<file path="config.mk">
export PLATFORM = ihp-sg13g2
export DESIGN_NAME = seg_scan_ctrl_flat
export DESIGN_NICKNAME = d
export VERILOG_FILES = /design/src/rtl/seg_scan_if.sv /design/src/rtl/seg_scan_ctrl.sv /design/src/flat_wrapper.sv
export SDC_FILE = /design/constraint.sdc
export NUM_CORES = 1
export LEC_CHECK = 0
export ABC_CLOCK_PERIOD_IN_PS = 3000
export BUFFER_PORTS_ARGS = -buffer_cell sg13g2_buf_2
export CAP_MARGIN = 0
export CORE_MARGIN = 22
export CORE_UTILIZATION = 63
export DETAILED_ROUTE_END_ITERATION = 6
export PLACE_DENSITY_LB_ADDON = 0.25
export SYNTH_ARGS = -nofsm -noshare
export SYNTH_HDL_FRONTEND = slang
export SYNTH_SLANG_ARGS = --single-unit
</file>
<file path="constraint.sdc">
create_clock -name clk -period 3 [get_ports clk]
set_input_delay 0.6 -clock clk [delete_from_list [all_inputs] [get_ports clk]]
set_output_delay 0.6 -clock clk [all_outputs]
set_load 0.02 [all_outputs]
</file>
<file path="src/rtl/seg_scan_if.sv">
// Load channel for seg_scan_ctrl: one 8-nibble display word per valid/ready handshake.
// The producer drives digits_in/load_valid; the scanner returns load_ready.
interface seg_scan_if;
    logic [31:0] digits_in;
    logic        load_valid;
    logic        load_ready;

    modport master (output digits_in, output load_valid, input load_ready);
    modport slave  (input digits_in, input load_valid, output load_ready);
endinterface

</file>
<file path="src/rtl/seg_scan_ctrl.sv">
// Scan scheduler for an 8-digit multiplexed seven-segment display with per-slot
// blanking, frame-aligned word commit and optional leading-zero suppression.
module seg_scan_ctrl #(
    parameter int          DWELL_CYCLES = 20000,
    parameter int          BLANK_CYCLES = 400,
    parameter logic [3:0]  BLANK_CODE   = 4'hF
) (
    input  logic        clk,
    input  logic        rst_n,
    seg_scan_if.slave   load,
    input  logic        blank_lz,
    output logic [3:0]  digit,
    output logic [7:0]  an,
    output logic        frame_start
);

    localparam int              CW       = (DWELL_CYCLES > 1) ? $clog2(DWELL_CYCLES) : 1;
    localparam logic [CW-1:0]   CNT_LAST = CW'(DWELL_CYCLES - 1);
    localparam logic [31:0]     SHOW_LEN = 32'(DWELL_CYCLES - BLANK_CYCLES);

    logic [CW-1:0] cnt_p0;
    logic [2:0]    sel_p0;
    logic          vld_p0;
    logic [31:0]   active;
    logic [31:0]   pending;
    logic          pending_full;

    logic          show_p0;
    logic          last_p0;
    logic          boundary_p0;
    logic          accept;

    logic [7:0]    an_p1;
    logic [3:0]    digit_p1;
    logic          fs_p1;

    // Nibble idx of word, replaced by BLANK_CODE when it and every more
    // significant nibble are zero; the rightmost digit always shows.
    function automatic logic [3:0] lz_nibble(input logic [31:0] word,
                                             input logic [2:0]  idx,
                                             input logic        lz);
        logic upper_zero;
        upper_zero = 1'b1;
        for (int j = 0; j < 8; j++) begin
            if (j >= int'(idx) && word[4*j +: 4] != 4'h0) upper_zero = 1'b0;
        end
        if (lz && idx != 3'd0 && upper_zero) return BLANK_CODE;
        return word[{idx, 2'b00} +: 4];
    endfunction

    always_comb begin
        show_p0     = (32'(cnt_p0) < SHOW_LEN);
        last_p0     = (cnt_p0 == CNT_LAST);
        boundary_p0 = vld_p0 && last_p0 && (sel_p0 == 3'd7);
        accept      = load.load_valid && load.load_ready;
    end

    // vld_p0 holds scanning off for one cycle after reset so the first frame
    // starts on the second cycle after release.
    assign load.load_ready = vld_p0 & ~pending_full;

    // p0: scan position, word buffers -> p1: registered anode/digit outputs
    always_ff @(posedge clk) begin
        if (!rst_n) begin
            cnt_p0       <= '0;
            sel_p0       <= 3'd0;
            vld_p0       <= 1'b0;
            active       <= 32'h0;
            pending_full <= 1'b0;
            an_p1        <= 8'hFF;
            digit_p1     <= 4'h0;
            fs_p1        <= 1'b0;
        end else begin
            vld_p0 <= 1'b1;
            if (vld_p0) begin
                if (last_p0) begin
                    cnt_p0 <= '0;
                    sel_p0 <= sel_p0 + 3'd1;
                end else begin
                    cnt_p0 <= cnt_p0 + CW'(1);
                end
            end
            // Commit and accept are mutually exclusive: accept needs an empty buffer.
            if (boundary_p0 && pending_full) begin
                active       <= pending;
                pending_full <= 1'b0;
            end
            if (accept) pending_full <= 1'b1;

            an_p1    <= (vld_p0 && show_p0) ? ~(8'h01 << sel_p0) : 8'hFF;
            digit_p1 <= vld_p0 ? lz_nibble(active, sel_p0, blank_lz) : 4'h0;
            fs_p1    <= vld_p0 && (cnt_p0 == '0) && (sel_p0 == 3'd0);
        end
    end

    always_ff @(posedge clk) begin
        if (accept) pending <= load.digits_in;
    end

    assign an          = an_p1;
    assign digit       = digit_p1;
    assign frame_start = fs_p1;

endmodule

</file>
<file path="src/flat_wrapper.sv">
// flat-port wrapper written by rule: the top's interface ports become plain ports
module seg_scan_ctrl_flat 
#(
    parameter int          DWELL_CYCLES = 20000,
    parameter int          BLANK_CYCLES = 400,
    parameter logic [3:0]  BLANK_CODE   = 4'hF
)
  (clk, rst_n, blank_lz, digit, an, frame_start, load_digits_in, load_load_valid, load_load_ready);
  seg_scan_if load_i ();
  input  logic clk;
  input  logic rst_n;
  input  logic blank_lz;
  output logic [3:0] digit;
  output logic [7:0] an;
  output logic frame_start;
  input wire logic [$bits(load_i.digits_in)-1:0] load_digits_in;
  input wire logic [$bits(load_i.load_valid)-1:0] load_load_valid;
  output wire logic [$bits(load_i.load_ready)-1:0] load_load_ready;
  assign load_i.digits_in = load_digits_in;
  assign load_i.load_valid = load_load_valid;
  assign load_load_ready = load_i.load_ready;
  seg_scan_ctrl #(.DWELL_CYCLES(DWELL_CYCLES), .BLANK_CYCLES(BLANK_CYCLES), .BLANK_CODE(BLANK_CODE)) u_core (.clk(clk), .rst_n(rst_n), .load(load_i), .blank_lz(blank_lz), .digit(digit), .an(an), .frame_start(frame_start));
endmodule
</file>
==> run summary, run 1 <==
Final setup skew: 3.96 ps
First-pass GRT wire length: 20.1 mm
Max_cap viols: 0
Final setup TNS: 0 ps
Via/cell ratio: 5.38
Core area: 0.0131 mm2
Hold Buf Count CTS: 0
Period minus WS final: 1850 ps
Register area share after synthesis: 56.0%
CP delay by family, top: simple AND/OR/NAND/NOR gates
Deepest clock path buffer count: 2
Setup violators final: 0
Num tapcells: 0
CTS H-Tree Depth: 4
Synthesis-to-finish area growth: 16.0%
Slew margin rel.: 83.8%
Post-placement cell count: 539
CP required: 3210 ps
Cell Rows: 30
Worst-Skew Late Latency: 340 ps
Critical path's slowest cell: nor4_2
Top cells by area, synth: dfrbpq_1 (56%), mux2_1 (6.8%), a21oi_2 (5.5%), nand2_2 (4.1%), nand2b_1 (4.0%)
Clk sinks: 97
Total I/O pin count: 50
Slew Viols, Final: 0
Largest area contributor in the netlist: dfrbpq_1
Final Hold Vio Count: 0
Distinct cells, synth: 35
Slowest cell delay on critical path: 270 ps
Post-Syn Area: 0.00849 mm2
Worst Path Max Fanout: 8
N_diodes: 0
Bufs and invs on worst path: 3
Routed WL: 12.7 mm
First-pass detailed-route iteration total: 4
Post-CTS Setup Inserts: 0
Routed WL per cell: 22.3 um
Vias in the first global route: 3165
Failing checks: fanout limit
Most used cell along the critical path: buf_1
Share of layout cells above drive strength 1: 23.6%
Min-delay worst type: reg2reg
FMAX: 539 MHz
Post-CTS sizing: 0
P_leak: 257 nW
Cells after synthesis: 389
Inserted Clock Buffers: 17
Crit end category: register
DR vias: 3072
RSZ-0062 raised after global routing: false
Finished Layout Cells: 571
Largest net degree at the start of global routing: 17
Residual DRC: 0
Avg Inst Size Synth: 21.8 um2
Total track usage: 6.92%
#FFs+latches synth: 97
Die height: 160 um
Initial Util: 64.7%
CP arrival: 2060 ps
Final net count: 594
FILL cells: 573
CTS tree: done
Pwr/cell area: 276 mW/mm2
CTS Root Cell: buf_4
Die area: 0.0256 mm2
Cells along the critical path: nand4_1 > or2_1 > nor4_2 > buf_1 > buf_1 > buf_1 > nand2b_1 > a21oi_2
Die width: 160 um
Top cell type's share of synthesized area: 56.0%
Max-fanout violation count: 1
RD Place Congestion: 0.505
ANT nets after route: 0
Critical path startpoint category: register
Critical path class: reg2reg
CTS clk-pin slew, worst paths: 40 ps
GR Overflow Total: 0
Outcome: finished with violations
Iter 0 DRT Violations: 169
Final period util: 61.8%
Syn. warnings: 1
VDD IR max: 2700 uV
Post-DP HPWL: 9.96 mm
Slew of the pin with the lowest slew margin: 407 ps
I/O Buffers: 49
Initial antenna violation count: 0
==> layout by cell type (no fill, tap or decap), types with 20 or more instances in the layout <==
cell type | synthesis | layout
a21oi_2 | 32 | 32
buf_1 | 8 | 26
buf_2 | 1 | 49
dfrbpq_1 | 97 | 97
inv_1 | 5 | 20
mux2_1 | 32 | 32
nand2_2 | 32 | 32
nand2b_1 | 37 | 37
nor2_1 | 25 | 25
tiehi | 1 | 97
==> power by group <==
part / internal [mW] / switching [mW]
Clock: 0.417 / 0.321
Combinational: 0.0614 / 0.0509
Sequential: 1.83 / 0.0380
Total: 2.31 / 0.410
==> area by class of cell <==
class,count,area (um2),area share [%]
Clock buffer,17,392,3.98
Clock inverter,15,81.6,0.829
Inverter,6,38.1,0.387
Multi-Input combinational cell,264,3250,33.0
Sequential cell,97,4750,48.2
Tie cell,97,704,7.15
Timing Repair Buffer,75,633,6.43
==> Yosys cell counts <==
cell type,number
a21o_1,3
a21oi_1,9
a21oi_2,32
a22oi_1,1
and2_1,4
buf_1,8
buf_16,6
buf_2,1
buf_4,2
buf_8,2
dfrbpq_1,97
dlygate4sd2_1,2
inv_1,5
inv_4,1
mux2_1,32
mux4_1,8
nand2_1,17
nand2_2,32
nand2b_1,37
nand3_1,8
nand4_1,4
nor2_1,25
nor2b_1,3
nor3_1,3
nor4_1,11
nor4_2,2
o21ai_1,9
or2_1,2
or2_2,1
or3_1,4
or4_1,1
or4_2,1
tiehi,1
xnor2_1,9
xor2_1,6
==> stage by stage <==
stage	power [mW]	util [%]	cell area [um2]	hold slack [ps]	worst slack, ps
final	2.72	75.1	9850	297	1150
after global routing	2.80	75.1	9850	314	983
after global placement	1.99	71.5	9380	289	1260
after floorplan	1.96	-	9190	275	1770
after detailed placement	2.00	71.5	9380	292	1170
after CTS	2.73	75.1	9850	303	1150
==> flip-flops by register name (all words and copies together), names as in the netlist <==
register,cells
u_core.active,32
u_core.an,8
u_core.cnt_p0,15
u_core.digit,4
u_core.frame_start,1
u_core.pending,32
u_core.pending_full,1
u_core.sel_p0,3
u_core.vld_p0,1
==> tightest hold or removal path, stage by stage (launching register included) <==
cell and delay (ps):
dfrbpq_1 190, nand2_2 30, a21oi_2 40
==> layer usage <==
layer | vias to the layer above | wire, um | global-route usage (%)
Metal5 | - | 0 | 0
Metal4 | 0 | 227 | 0.0177
Metal3 | 49 | 5460 | 10.5
Metal2 | 1345 | 7050 | 18.0
Metal1 | 1678 | - | -
==> logic make-up after synthesis <==
logic type,count (synthesis),synth area share [%]
and+or+nand+nor,155,17.3
muxes,40,10.4
buffers and inverters,27,5.68
other,1,0.0855
AOI/OAI and AO/OA,54,7.97
xor gates and xnor gates,15,2.56
DFF,97,56.0
==> final timing paths <==
path,startpoint,endpoint,slack [ps],depth (start not counted)
worst max-delay path,u_core.cnt_p0[4]$_SDFFE_PN0P_,u_core.active[20]$_SDFFE_PN0P_,1150,8
worst min-delay path,u_core.pending[9]$_DFFE_PP_,u_core.active[9]$_SDFFE_PN0P_,300,2
worst max register to register,u_core.cnt_p0[4]$_SDFFE_PN0P_,u_core.active[20]$_SDFFE_PN0P_,1150,8
worst min register to register,u_core.pending[9]$_DFFE_PP_,u_core.active[9]$_SDFFE_PN0P_,300,2
(Power assumes the default switching activity.)
==> run 2, diff against run 1 <==
Settings changed: ABC_CLOCK_PERIOD_IN_PS 3000 to 1700, CORE_UTILIZATION 63 to 53.
Clock period 3 ns to 1.7 ns, I/O delays scaled along.
==> run 2 against run 1 <==
The flow still finishes with violations (fanout limit). Critical path depth shrank 1. Sequential power increased by 76%. Worst setup slack worse by 960 ps. Clock-buffer cell count is the same. Global-route usage down 0.91 points. Die area increased by 14%. Total power increased by 77%. Highest routed layer is now Metal5.
==> run summary, run 2 (synthesis results as in run 1) <==
RSZ-0062 raised after global routing: false
Hold Buf Count CTS: 0
Core area: 0.0157 mm2
CP arrival: 1730 ps
Slew of the pin with the lowest slew margin: 337 ps
Period minus WS final: 1520 ps
Final period util: 89.4%
Final Hold Vio Count: 0
RD Place Congestion: 0.505
Share of layout cells above drive strength 1: 23.9%
Final net count: 600
Design Power: 4.80 mW
Min-delay worst type: in2reg
Post-DP HPWL: 9.58 mm
Total track usage: 6.01%
Slew Viols, Final: 0
Pwr/cell area: 485 mW/mm2
Routed WL: 12.3 mm
Die area: 0.0291 mm2
I/O Buffers: 49
Hold Worst Slack: 149 ps
Setup WS post-layout: 181 ps
Post-CTS sizing: 0
Critical path startpoint category: register
Place WS: 175 ps
DR vias: 3033
ANT nets after route: 0
CTS Root Cell: buf_4
Clk sinks: 97
Placed inst area: 0.00943 mm2
Vias in the first global route: 3261
Final Util: 62.9%
Worst-Skew Late Latency: 330 ps
Iter 0 DRT Violations: 137
Num tapcells: 0
Finished Layout Cells: 577
VDD IR max: 5830 uV
N_diodes: 0
Largest net degree at the start of global routing: 17
CP required: 1910 ps
Residual DRC: 0
Setup violators final: 0
Routed WL per cell: 21.4 um
Worst Path Max Fanout: 8
Synthesis-to-finish area growth: 16.6%
Via/cell ratio: 5.26
Critical path class: reg2reg
CTS clk-pin slew, worst paths: 40 ps
First-pass GRT wire length: 19.9 mm
Failing checks: fanout limit
Initial antenna violation count: 0
Inserted Clock Buffers: 17
Cell area after layout: 0.00990 mm2
Deepest clock path buffer count: 2
FMAX: 658 MHz
P_leak: 418 nW
Max_cap viols: 0
Total I/O pin count: 50
Outcome: finished with violations
Max-fanout violation count: 1
Slew margin rel.: 86.6%
Die height: 171 um
Post-placement cell count: 545
Largest regs: u_core.active (32), u_core.pending (32), u_core.cnt_p0 (15)
Initial Util: 53.9%
GR Overflow Total: 0
Die width: 171 um
Cell Rows: 33
CTS tree: done
Final setup skew: 3.03 ps
Crit end category: register
First-pass detailed-route iteration total: 4
Most frequent cells in the layout: dfrbpq_1 (97), tiehi (97), buf_2 (52), nand2b_1 (37)
CTS H-Tree Depth: 4
Final setup TNS: 0 ps
## run 2: cell count changes in the layout (fill, tap and decap cells not counted), sizes merged
cell  previous run  this run
buf             92        98
## run 2: timing repair
action | CTS | global route
setup buffers | 0 | 0
setup endpoints to repair | 0 | 1
endpoints found under the hold margin | 0 | 0
## run 2: critical path: stages, from the launching register on
cell	delay, ps
dfrbpq_1	220
nand4_1	240
or2_1	180
nor4_2	170
buf_1	180
buf_1	230
nand2b_1	130
a21oi_2	50
## run 2: metal layers
layer | routed length [um] | global-route usage (%) | vias to the layer above
Metal4 | 318 | 0 | 2
Metal2 | 6370 | 14.6 | 1297
Metal5 | 2 | 0 | -
Metal3 | 5630 | 9.92 | 50
Metal1 | - | - | 1684
## run 2: final cells by class
| cell class | count | area, um2 |
|---|---|---|
| clock buffers | 17 | 392 |
| tie cells | 97 | 704 |
| flip-flops and latches | 97 | 4750 |
| repair buffers | 81 | 682 |
| fillers | 789 | 5850 |
| multi-input cells | 264 | 3250 |
| inverters | 6 | 38.1 |
| clock inverters | 15 | 81.6 |
## run 2: path summary, 6_finish.rpt
check	start	to	cells past startpoint	slack, ps
setup / recovery	u_core.cnt_p0[1]$_SDFFE_PN0P_	u_core.active[0]$_SDFFE_PN0P_	7	180
hold / removal	rst_n	u_core.vld_p0$_DFF_P_	1	150
setup reg to reg	u_core.cnt_p0[1]$_SDFFE_PN0P_	u_core.active[0]$_SDFFE_PN0P_	7	180
hold reg to reg	u_core.pending[0]$_DFFE_PP_	u_core.active[0]$_SDFFE_PN0P_	2	300
## run 2: power breakdown
part	internal, mW	switching [mW]
Sequential	3.23	0.0665
Combinational	0.110	0.0868
Clock	0.736	0.571
==> run 3, diff against run 2 <==
Settings changed: CORE_ASPECT_RATIO from default to 1.1, CORE_UTILIZATION 53 to 45, PLACE_DENSITY from default to 0.67, PLACE_DENSITY_LB_ADDON 0.25 to default.
==> run 3 against run 2 <==
The flow still finishes with violations (fanout limit). Clock skew grew 11 ps. Clock-buffer cell count unchanged. Register-to-register slack is essentially flat. Critical path type unchanged. Largest cell class unchanged. Maximum frequency is 0.73% higher. Die area rose by 13%. First-iteration DRC count is 1.5% lower. Design area increased by 4.0%.
==> run summary, run 3 (synthesis results as in run 1) <==
Period minus WS final: 1510 ps
Share of layout cells above drive strength 1: 24.8%
RSZ-0062 raised after global routing: false
Seq. cell area: 0.00475 mm2
Hold Buf Count CTS: 0
CTS clk-pin slew, worst paths: 30 ps
Final setup TNS: 0 ps
Deepest clock path buffer count: 2
First-pass detailed-route iteration total: 4
First-pass GRT wire length: 20.7 mm
Slew of the pin with the lowest slew margin: 350 ps
DR vias: 3063
Worst-Skew Late Latency: 300 ps
Post-DP HPWL: 10.3 mm
Initial Util: 46.5%
Via/cell ratio: 5.31
Crit Reg-Reg Endpoint: u_core.active[3]$_SDFFE_PN0P_
Largest regs: u_core.active (32), u_core.pending (32), u_core.cnt_p0 (15)
Cell Rows: 37
FILL cells: 979
CTS tree: done
Design Power: 5.62 mW
Reg2reg start: u_core.cnt_p0[3]$_SDFFE_PN0P_
Synthesis-to-finish area growth: 21.2%
Pwr/cell area: 546 mW/mm2
Vias in the first global route: 3290
N_diodes: 0
Post-CTS sizing: 0
Iter 0 DRT Violations: 135
Max_cap viols: 0
Total I/O pin count: 50
RD Place Congestion: 0.517
Footprint of the multi-input gates: 0.00325 mm2
Hold Worst Slack: 190 ps
Die height: 188 um
Most frequent cells in the layout: dfrbpq_1 (97), tiehi (97), buf_2 (54), nand2b_1 (37)
Clk sinks: 97
Die width: 175 um
Failing checks: fanout limit
GR Overflow Total: 0
I/O Buffers: 49
Largest net degree at the start of global routing: 17
CTS Root Cell: buf_8
Core area: 0.0183 mm2
CP required: 1860 ps
Final Hold Vio Count: 0
Worst Path Max Fanout: 8
Worst setup endpoint: u_core.active[3]$_SDFFE_PN0P_
Critical path startpoint category: register
CTS H-Tree Depth: 4
Final net count: 600
Num tapcells: 0
Setup violators final: 0
Post-CTS Setup Inserts: 0
Final setup skew: 14.5 ps
FMAX: 663 MHz
Outcome: finished with violations
Final period util: 88.7%
VDD IR max: 5810 uV
CP arrival: 1670 ps
FF-to-FF path depth: 8
CP Launch Point: u_core.cnt_p0[3]$_SDFFE_PN0P_
Slew Viols, Final: 0
Slew margin rel.: 86.0%
Residual DRC: 0
ANT nets after route: 0
Max-fanout violation count: 1
Total track usage: 5.52%
Routed WL: 13.0 mm
Routed WL per cell: 22.5 um
Critical path class: reg2reg
Min-delay worst type: in2reg
P_leak: 556 nW
Initial antenna violation count: 0
Reg2reg setup slack: 190 ps
Inserted Clock Buffers: 17
Die area: 0.0329 mm2
Crit end category: register
==> run 3: routing by layer <==
layer	vias to the layer above	GRT usage, %	wire, um
Metal5	-	0	0
Metal4	0	0.0545	325
Metal3	47	8.82	5760
Metal2	1329	13.7	6920
Metal1	1687	-	-
==> run 3: report_power, final <==
group	internal (mW)	switching, mW
Sequential	3.24	0.0667
Clock	1.43	0.681
Combinational	0.112	0.0870
Total	4.78	0.834
==> run 3: worst min path at each step <==
stage / startpoint / endpoint / slack [ps] / depth (start not counted)
2_1_floorplan: u_core.pending[9]$_DFFE_PP_ / u_core.active[9]$_SDFFE_PN0P_ / 280 / 2
3_3_place_gp: u_core.pending[9]$_DFFE_PP_ / u_core.active[9]$_SDFFE_PN0P_ / 290 / 2
3_5_place_dp: u_core.pending[9]$_DFFE_PP_ / u_core.active[9]$_SDFFE_PN0P_ / 290 / 2
4_1_cts: rst_n / u_core.vld_p0$_DFF_P_ / 180 / 1
5_1_grt: rst_n / u_core.vld_p0$_DFF_P_ / 170 / 1
6_report: rst_n / u_core.vld_p0$_DFF_P_ / 190 / 1
==> run 3: area by class of cell <==
class / instances / share of cell area (%)
tie: 97 / 6.84
multi-input combinational: 264 / 31.6
clock buffer: 17 / 7.28
timing repair buffer: 81 / 6.96
sequential: 97 / 46.2
clock inverter: 15 / 0.793
inverter: 6 / 0.370
==> run 3: worst max-delay path: stages (launching register included) <==
cell and delay [ps]:
dfrbpq_1 220, nand4_1 230, or2_1 190, nor4_2 170, buf_8 130, buf_2 100, buf_1 180, nand2_2 90
a21oi_2 70
==> run 3: per-stage QoR <==
stage | setup WS (ps) | area (um2) | instances | utilization [%]
final | 192 | 10300 | 577 | 56.4
after global routing | 102 | 10300 | 577 | 56.4
after CTS | 196 | 10300 | 577 | 56.4
after detailed placement | 217 | 9460 | 545 | 51.8
after global placement | 280 | 9460 | 545 | 51.8
after floorplan | 516 | 9190 | 485 | -
